==> src/rtl/icache_2way_ctrl.sv <==
// icache_2way_ctrl: two-way set-associative read-only instruction cache with LRU block refill
module icache_2way_ctrl #(
  parameter int BLOCK_SIZE = 8,
  parameter int NUM_SETS   = 8
) (
  input  logic                    clk,
  input  logic                    reset,
  input  logic                    cpu_read,
  input  logic [31:0]             cpu_addr,
  input  logic                    flush,
  output logic [31:0]             cpu_rdata,
  output logic                    cpu_stall,
  output logic                    mem_read,
  output logic [31:0]             mem_addr,
  input  logic [BLOCK_SIZE*8-1:0] mem_rdata,
  input  logic                    mem_ready
);
  localparam int WPB = BLOCK_SIZE / 4;
  localparam int OB  = $clog2(BLOCK_SIZE);
  localparam int IB  = $clog2(NUM_SETS);
  localparam int TB  = 32 - OB - IB;
  localparam int WB  = (WPB > 1) ? $clog2(WPB) : 1;
  typedef enum logic {S_IDLE, S_FETCH} state_t;
  state_t                r_state, w_next;
  logic [NUM_SETS-1:0]   r_valid [2];
  logic [NUM_SETS-1:0]   r_lru;
  logic [TB-1:0]         r_tag [2][NUM_SETS];
  logic [31:0]           r_data [2][NUM_SETS][WPB];
  logic                  r_mem_read, r_victim;
  logic [31:0]           r_mem_addr;
  logic [IB-1:0]         w_idx, w_fidx;
  logic [TB-1:0]         w_tag, w_ftag;
  logic [WB-1:0]         w_word;
  logic                  w_hit0, w_hit1, w_hit, w_vic;
  logic [31:0]           w_word_data;
  assign w_idx       = cpu_addr[OB+IB-1:OB];
  assign w_tag       = cpu_addr[31:OB+IB];
  assign w_word      = WB'((cpu_addr >> 2) & 32'(WPB - 1));
  // Refill uses the registered block address so the line lands where the miss was taken.
  assign w_fidx      = r_mem_addr[OB+IB-1:OB];
  assign w_ftag      = r_mem_addr[31:OB+IB];
  assign w_hit0      = r_valid[0][w_idx] && (r_tag[0][w_idx] == w_tag);
  assign w_hit1      = r_valid[1][w_idx] && (r_tag[1][w_idx] == w_tag);
  assign w_hit       = w_hit0 | w_hit1;
  assign w_vic       = !r_valid[0][w_idx] ? 1'b0 : !r_valid[1][w_idx] ? 1'b1 : r_lru[w_idx];
  assign w_word_data = r_data[w_hit1][w_idx][w_word];
  assign mem_read    = r_mem_read;
  assign mem_addr    = r_mem_addr;
  always_ff @(posedge clk or negedge reset) begin
    if (!reset) r_state <= S_IDLE;
    else        r_state <= w_next;
  end
  always_comb begin
    w_next    = r_state;
    cpu_stall = 1'b0;
    cpu_rdata = '0;
    if (r_state == S_FETCH) begin
      cpu_stall = 1'b1;
      w_next    = mem_ready ? S_IDLE : S_FETCH;
    end else if (flush) begin
      cpu_stall = 1'b1;
    end else if (cpu_read) begin
      cpu_stall = !w_hit;
      cpu_rdata = w_hit ? w_word_data : '0;
      w_next    = w_hit ? S_IDLE : S_FETCH;
    end
  end
  always_ff @(posedge clk or negedge reset) begin
    if (!reset) begin
      r_valid[0] <= '0;
      r_valid[1] <= '0;
      r_lru      <= '0;
      r_mem_read <= 1'b0;
      r_mem_addr <= '0;
      r_victim   <= 1'b0;
    end else if (r_state == S_IDLE) begin
      if (flush) begin
        r_valid[0] <= '0;
        r_valid[1] <= '0;
        r_lru      <= '0;
      end else if (cpu_read && w_hit) begin
        r_lru[w_idx] <= ~w_hit1;
      end else if (cpu_read) begin
        r_victim   <= w_vic;
        r_mem_addr <= cpu_addr & ~32'(BLOCK_SIZE - 1);
        r_mem_read <= 1'b1;
      end
    end else if (mem_ready) begin
      r_valid[r_victim][w_fidx] <= 1'b1;
      r_lru[w_fidx]             <= ~r_victim;
      r_mem_read                <= 1'b0;
    end
  end
  // Tag and data arrays need no reset: a line is only ever read once its valid bit is set.
  always_ff @(posedge clk) begin
    if (r_state == S_FETCH && mem_ready) begin
      r_tag[r_victim][w_fidx] <= w_ftag;
      for (int w = 0; w < WPB; w++) r_data[r_victim][w_fidx][WB'(w)] <= mem_rdata[w*32 +: 32];
    end
  end
endmodule

==> config.mk <==
export PLATFORM = ihp-sg13g2
export DESIGN_NAME = icache_2way_ctrl
export DESIGN_NICKNAME = d
export VERILOG_FILES = /design/src/rtl/icache_2way_ctrl.sv
export SDC_FILE = /design/constraint.sdc
export NUM_CORES = 1
export LEC_CHECK = 0
export BUFFER_PORTS_ARGS = -buffer_cell sg13g2_buf_2
export CAP_MARGIN = 30
export CORE_MARGIN = 35
export CORE_UTILIZATION = 61
export CTS_CLUSTER_DIAMETER = 30
export DETAILED_ROUTE_END_ITERATION = 7
export HOLD_SLACK_MARGIN = 0.02
export PLACE_DENSITY_LB_ADDON = 0.1
export SLEW_MARGIN = 10
export SYNTH_ARGS = -nofsm -noshare
export SYNTH_HDL_FRONTEND = slang
export SYNTH_SLANG_ARGS = --single-unit
==> constraint.sdc <==
create_clock -name clk -period 4.05 [get_ports clk]
set_input_delay 1.0125 -clock clk [delete_from_list [all_inputs] [get_ports clk]]
set_output_delay 1.0125 -clock clk [all_outputs]
set_load 0.1 [all_outputs]
==> Flow_metrics.wiki, run 1 <==
{| class="wikitable"
! Metric !! Value
|-
| Run status || finished with violations
|-
| Violations in the final reports || fanout limit, setup timing
|-
| Number of detailed-routing iterations run before antenna repair || 5
|-
| Total number of vias || 31.83k
|-
| Max-slew violation total from the final report || 0
|-
| Metal4 track demand over resource in global routing || 0.001854
|-
| Final Wtd Congestion || 0.4845
|-
| Main area contributors after synthesis || sg13g2_dfrbpq_1, sg13g2_mux2_1, sg13g2_mux4_1
|-
| Detailed router's first-iteration violation count || 1,780
|-
| Floorplan Core Area || 136,200 um^2
|-
| Number of nets in the layout || 5,128
|-
| Actual slew at the worst max-slew pin || 1098 ps
|-
| Cells after Synth || 3,381
|-
| Metal2 routing resource usage after global routing || 0.2917
|-
| Clock tree from TritonCTS || done
|-
| Peak per-stage delay on the critical path || 160 ps
|-
| Number of H-tree levels || 6
|-
| Setup WS post-layout || -412.4 ps
|-
| Highest ir drop seen on vdd || 8871 uV
|-
| Tapcell Cnt || 0
|-
| Pin count of the biggest net entering global routing || 17
|-
| WL/cell || 34.72 um
|-
| Mean instance size in the synthesized netlist || 24.96 um^2
|-
| Wire length of the first global-routing pass || 267.2 mm
|-
| Initial core utilization || 0.6196
|-
| Largest delay share family, worst path || buffers and inverters
|-
| Number of antenna cells inserted || 0
|-
| Die Ht || 442.0 um
|-
| Setup clock skew after layout || 12.87 ps
|-
| Die footprint || 195,300 um^2
|-
| FP Rows || 97
|-
| Vias/cell || 6.086
|-
| Post-route worst hold slack || 304.4 ps
|-
| Min Tclk post-route || 4462 ps
|-
| GR Util All Layers || 0.1166
|-
| Peak-usage layer in the global routing report || Metal2
|-
| Hold buffer count at cts || 0
|-
| Critical-path cell with the highest stage delay || sg13g2_mux2_1
|-
| Startpoint kind of the worst setup timing path || primary input
|-
| Leading post-synthesis cells by instance count || sg13g2_mux2_1, sg13g2_dfrbpq_1, sg13g2_buf_1, sg13g2_a22oi_1, sg13g2_mux4_1
|-
| Largest driver fanout on the critical path || 8
|-
| Latest clock arrival within the worst-skew pair || 420 ps
|-
| Most numerous cell in the Yosys netlist || sg13g2_mux2_1
|-
| Residual overflow from global routing || 0
|-
| Overall power after layout || 43,380 uW
|-
| Post-synth top area share || 0.5712
|-
| WL final || 181.6 mm
|-
| Cell at the root of the clock tree || sg13g2_buf_16
|-
| Cell-by-cell listing of the critical path || buf_4 > buf_8 > buf_2 > and2_2 > buf_1 > buf_1 > and3_1 > a221oi_1 > buf_1 > and3_1 > nor3_2 > nand4_1 > buf_4 > nor4_2 > buf_8 > buf_16 > buf_16 > buf_16 > mux2_1 > a22oi_1 > a21oi_2 > buf_16
|-
| DIE WIDTH || 442.0 um
|-
| Buffers added on ports || 129
|-
| Critical path start-end classification || in -> out
|-
| Number of clock buffers inserted by TritonCTS || 347
|-
| DRC violation count after routing || 0
|-
| Number of antenna violations at the first check in global routing || 0
|-
| CP Capture Type || output port
|-
| Max-fanout violation count || 1
|-
| Sinks on Clock Net || 984
|-
| Crit path buf inv count || 12
|-
| Final period utilization || 1.102
|-
| Arrival time at the worst endpoint || 3450 ps
|-
| Cell total after placement || 4,654
|-
| Final-report hold violation count || 0
|-
| Slew headroom || 0.5623
|-
| Max-cap viol count || 0
|-
| Area delta synth->final || 36.48%
|-
| Metal3 Track Usage GR || 0.1829
|-
| Vias in the first global route || 33.67k
|-
| Power density of the placed cells || 376.6 nW/um^2
|-
| Total leakage power || 2.563 uW
|-
| Number of standard cells in the layout, taps in and fillers out || 5,230
|-
| Placed wire-length estimate || 122.9 mm
|-
| Setup tns final || -12,610 ps
|-
| Required arrival time at the worst endpoint || 3040 ps
|-
| Top-Level Pins || 167
|-
| Register bit count reported by yosys || 984
|-
| Fraction of layout cells with a size suffix above 1 || 0.1627
|-
| Netlist area before placement || 84,410 um^2
|-
| DRT antenna net count || 0
|-
| Most frequent cell on the critical path || sg13g2_buf_16
|-
| Clock transition at the register clock pins on the worst setup and hold paths after CTS || 20 ps
|-
| Fmax achieved || 0.2241 GHz
|-
| Final setup violation count || 33
|-
| Class of the tightest hold or removal check || reg -> reg
|-
| Commonest register cell after synthesis || sg13g2_dfrbpq_1
|-
| Cell type with the largest total area after synthesis || sg13g2_dfrbpq_1
|-
| Distinct cells, synth || 41
|-
| Yosys Warn Count || 17
|-
| Share of synthesized area occupied by flip-flops and latches || 0.5712
|-
| Clock buffer depth || 4
|-
| Setup repair after global routing missed its margin || yes
|}
[state kept, by name, summed over array words and instances (netlist names)]
signal    cells
r_tag       416
mem_read      1
mem_addr     29
r_state       1
r_victim      1
r_valid      16
r_data      512
r_lru         8
[final cells by class]
type,count,area (um^2)
flip-flops and latches,984,48210
multi-input cells,1986,32320
fillers,3881,21020
clock buffers,410,17920
repair buffers,768,8989
tie cells,931,6757
clock inverters,142,950.7
inverters,9,58.06
[placed cells by master (no fill, tap or decap), types with 49 or more instances in the layout]
cell type | synthesis | layout
sg13g2_buf_8 | 38 | 78
sg13g2_nand2b_1 | 49 | 49
sg13g2_inv_1 | 7 | 78
sg13g2_dfrbpq_1 | 984 | 984
sg13g2_tiehi | 1 | 928
sg13g2_buf_1 | 306 | 455
sg13g2_a22oi_1 | 209 | 209
sg13g2_a221oi_1 | 50 | 50
sg13g2_mux4_1 | 65 | 65
sg13g2_buf_16 | 7 | 434
sg13g2_inv_2 | 1 | 58
sg13g2_mux2_1 | 1226 | 1226
sg13g2_buf_2 | 23 | 180
[timing repair]
action / 4_1_cts / 5_1_grt
endpoints found under the setup margin: 33 / 33
gates cloned: 0 / 0
pin swaps: 39 / 37
setup buffers: 16 / 11
resized for setup: 70 / 30
[per-stage QoR]
step                      area [um^2]  worst slack, ps  utilization
after global placement          95230           -648.2       0.6991
after detailed placement        95240           -897.4       0.6992
final                          115200           -412.4       0.8457
after floorplan                 91330           -25.60            -
after CTS                      114900           -471.8       0.8437
after global routing           115200           -542.1       0.8457
[tightest hold or removal path, cell delays in order (launching register included)]
cell,delay (ps)
sg13g2_dfrbpq_1,160
sg13g2_inv_1,40
sg13g2_o21ai_1,60
[kinds of logic (layout without fill, tap and decap cells)]
logic type | after synthesis | in the layout | share of synthesized area
AOI/OAI and AO/OA | 373 | 373 | 0.04927
xor gates and xnor gates | 46 | 46 | 0.007911
buffers and inverters | 409 | 1329 | 0.04831
DFF | 984 | 984 | 0.5712
muxes | 1291 | 1291 | 0.2929
other | 2 | 931 | 0.0001720
and+or+nand+nor | 276 | 276 | 0.03027
[where the power goes]
group          switching (uW)  internal [uW]
logic                    1990           2800
clock network            4870          14300
registers                1320          18100
[routing by layer]
metal	wire, um	vias up
Metal5	50	-
Metal4	6087	11
Metal3	77970	858
Metal2	97460	15144
Metal1	-	15819
[path summary, 6_finish.rpt]
| path | startpoint | endpoint | slack, ps | cells after the start |
|---|---|---|---|---|
| min in group asynchronous | reset | mem_addr[15]$_DFFE_PN0P_ | 900 | 1 |
| worst max-delay path | cpu_addr[4] | cpu_rdata[27] | -410 | 22 |
| max in group asynchronous | reset | mem_addr[5]$_DFFE_PN0P_ | 2270 | 4 |
| worst max register to register | r_tag[1][1]$_DFFE_PP_ | mem_addr[31]$_DFFE_PN0P_ | 1590 | 16 |
| worst min-delay path | r_tag[0][194]$_DFFE_PP_ | r_tag[0][194]$_DFFE_PP_ | 300 | 2 |
| worst min register to register | r_tag[0][194]$_DFFE_PP_ | r_tag[0][194]$_DFFE_PP_ | 300 | 2 |
Power figures use the tool's default switching activity.
==> run 2, diff against run 1 <==
BUFFER_PORTS_ARGS = -buffer_cell sg13g2_buf_4   (was -buffer_cell sg13g2_buf_2)
==> Flow_metrics.wiki, run 2 (same netlist as run 1, synthesis figures left out) <==
{| class="wikitable"
! Metric !! Value
|-
| Final setup violation count || 33 (unchanged)
|-
| Combinational cell fraction of total power || 0.110 (about the same)
|-
| Min Tclk post-route || 4475 ps (+13.04 ps)
|-
| Max-fanout violation count || 1 (unchanged)
|-
| Max-slew violation total from the final report || 0 (unchanged)
|-
| Wire length of the first global-routing pass || 270.5 mm (+1.2%)
|-
| Die footprint || 195,300 um^2 (unchanged)
|-
| Most common cell after layout, fill and taps aside || sg13g2_mux2_1
|-
| Number of nets in the layout || 5,146 (+0.35%)
|-
| Fraction of layout cells with a size suffix above 1 || 0.1714 (+0.008703)
|-
| Total number of vias || 32.07k (+0.75%)
|-
| Sinks on Clock Net || 984 (unchanged)
|-
| Residual overflow from global routing || 0 (unchanged)
|-
| Leading cell types in the layout, fill and taps excluded || sg13g2_mux2_1, sg13g2_dfrbpq_1, sg13g2_tiehi
|-
| Floorplan Core Area || 136,200 um^2 (unchanged)
|-
| Initial core utilization || 0.6196 (unchanged)
|-
| Switching share of power || 0.1888 (+0.0002867)
|-
| Clock tree from TritonCTS || done
|-
| DRC violation count after routing || 0 (unchanged)
|-
| Tapcell Cnt || 0 (unchanged)
|-
| Arrival time at the worst endpoint || 3460 ps (about the same)
|-
| Violations in the final reports || fanout limit, setup timing
|-
| Number of antenna cells inserted || 0 (unchanged)
|-
| Fmax achieved || 0.2234 GHz (-0.29%)
|-
| CP Capture Type || output port
|-
| Latest clock arrival within the worst-skew pair || 420 ps (about the same)
|-
| Part of the total power dissipated in sequential elements || 0.439 (-0.009)
|-
| Setup clock skew after layout || 10.37 ps (-2.505 ps)
|-
| Max-cap viol count || 0 (unchanged)
|-
| Number of H-tree levels || 6 (unchanged)
|-
| Largest register FFs || 512 (unchanged)
|-
| Number of antenna violations at the first check in global routing || 1 (+1)
|-
| Vias/cell || 6.095 (+0.14%)
|-
| Class of the tightest hold or removal check || reg -> reg
|-
| DIE WIDTH || 442.0 um (unchanged)
|-
| Placed wire-length estimate || 122.9 mm (about the same)
|-
| Detailed router's first-iteration violation count || 1,995 (+12%)
|-
| Critical path start-end classification || in -> out
|-
| Metal2 routing resource usage after global routing || 0.2952 (+0.003476)
|-
| Run status || finished with violations
|-
| Peak-usage layer in the global routing report || Metal2
|-
| Peak per-stage delay on the critical path || 290 ps (+130 ps)
|-
| WL/cell || 35.35 um (+1.8%)
|-
| Cell-by-cell listing of the critical path || buf_16 > buf_16 > buf_16 > buf_16 > buf_8 > mux2_1 > a221oi_1 > a21oi_2 > o21ai_1 > and3_1 > nand4_1 > buf_2 > nor4_2 > buf_8 > buf_16 > buf_16 > mux2_1 > a22oi_1 > a21oi_2 > buf_8
|-
| Number of clock buffers inserted by TritonCTS || 354 (+2.0%)
|-
| Final-report hold violation count || 0 (unchanged)
|-
| FP Rows || 97 (unchanged)
|-
| Metal3 Track Usage GR || 0.1842 (+0.001295)
|-
| Cell at the root of the clock tree || sg13g2_buf_16
|-
| Area delta synth->final || 38.41%
|-
| WL final || 186.0 mm (+2.4%)
|-
| Highest ir drop seen on vdd || 5409 uV (-39%)
|-
| Required arrival time at the worst endpoint || 3040 ps (about the same)
|-
| Top-Level Pins || 167 (unchanged)
|-
| Total leakage power || 2.523 uW (-1.6%)
|-
| Setup repair after global routing missed its margin || yes
|-
| Setup WS post-layout || -425.5 ps (-13.04 ps)
|-
| Critical-path cell with the highest stage delay || sg13g2_a221oi_1
|-
| Largest Register || r_data
|-
| GR Util All Layers || 0.1181 (+0.001559)
|-
| Final Wtd Congestion || 0.4843 (about the same)
|-
| Startpoint kind of the worst setup timing path || primary input
|-
| Actual slew at the worst max-slew pin || 1025 ps (-72.20 ps)
|-
| Setup tns final || -12,620 ps (-13.50 ps)
|-
| Number of detailed-routing iterations run before antenna repair || 5 (unchanged)
|-
| Hold buffer count at cts || 0 (unchanged)
|-
| Metal4 track demand over resource in global routing || 0.003729 (+0.001875)
|-
| Largest driver fanout on the critical path || 8 (unchanged)
|-
| Vias in the first global route || 33.74k (+0.21%)
|-
| Most frequent cell on the critical path || sg13g2_buf_16
|-
| DRT antenna net count || 0 (unchanged)
|-
| Power density of the placed cells || 379.7 nW/um^2 (+0.84%)
|-
| Buffers added on ports || 129 (unchanged)
|-
| Internal || 35,980 uW (+2.2%)
|-
| Slew headroom || 0.5911 (+0.02880)
|-
| Overall power after layout || 44,360 uW (+2.3%)
|-
| Clock buffer depth || 4 (unchanged)
|-
| Final period utilization || 1.105 (+0.003220)
|-
| Pin count of the biggest net entering global routing || 17 (unchanged)
|-
| Die Ht || 442.0 um (unchanged)
|-
| Clock transition at the register clock pins on the worst setup and hold paths after CTS || 20 ps (about the same)
|-
| Filler cell count || 3,689 (-4.9%)
|-
| Power dissipated by switching net loads || 8378 uW (+2.4%)
|-
| Part of the power in the clock network || 0.451 (+0.010)
|}
[run 2: critical path: cells and delay by family]
kind | cells | cell delay (ps)
buf+inv | 10 | 910
mux | 2 | 340
simple gates | 3 | 370
compound gates | 5 | 780
[run 2: path summary, 6_finish.rpt]
kind | startpoint | end | slack (ps) | depth (start not counted)
setup reg to reg | r_tag[1][82]$_DFFE_PP_ | mem_addr[23]$_DFFE_PN0P_ | 1470 | 18
hold / removal | r_valid[1]$_DFFE_PN0P_ | r_valid[1]$_DFFE_PN0P_ | 300 | 2
min in group asynchronous | reset | mem_addr[24]$_DFFE_PN0P_ | 810 | 1
max in group asynchronous | reset | mem_addr[4]$_DFFE_PN0P_ | 2360 | 4
hold reg to reg | r_valid[1]$_DFFE_PN0P_ | r_valid[1]$_DFFE_PN0P_ | 300 | 2
setup / recovery | cpu_addr[3] | cpu_rdata[26] | -430 | 20
[run 2: per-stage QoR]
| step | utilization | instance area [um^2] | instances | setup slack, ps | hold WS [ps] |
|---|---|---|---|---|---|
| after global routing | 0.8576 | 116800 | 5262 | -592.2 | 320.1 |
| after floorplan | - | 91330 | 4310 | -25.60 | 265.7 |
| after detailed placement | 0.6961 | 94830 | 4636 | -804.7 | 279.1 |
| final | 0.8576 | 116800 | 5262 | -425.5 | 296.9 |
| after global placement | 0.6961 | 94820 | 4635 | -614.9 | 276.5 |
| after CTS | 0.8519 | 116000 | 5234 | -398.2 | 292.9 |
[run 2: power groups by stage]
stage               logic (uW)  registers [uW]  clock network, uW
detailed placement        4590           19500                  0
global placement          4490           19400                  0
global route              5250           19700              20400
floorplan                 3540           19200                  0
CTS                       4780           19400              19900
finish                    4890           19500              20000
[run 2: area by class of cell]
type,instances,area (um^2),share of cell area
sequential,984,48210,0.4126
multi-input combinational,1986,32350,0.2769
clock buffer,427,18820,0.1611
timing repair buffer,779,9647,0.08258
tie,931,6757,0.05784
clock inverter,146,979.8,0.008387
inverter,9,61.69,0.0005281
[run 2: repair_timing]
action                                  CTS  global route
endpoints found under the setup margin   33            33
resized for setup                       119            58
pin swaps                                45            58
setup buffers                            26            29
[run 2: per-layer routing]
metal	vias up	wire length, um
Metal3	885	78700
Metal1	15847	-
Metal4	9	7119
Metal5	-	98
Metal2	15331	100100
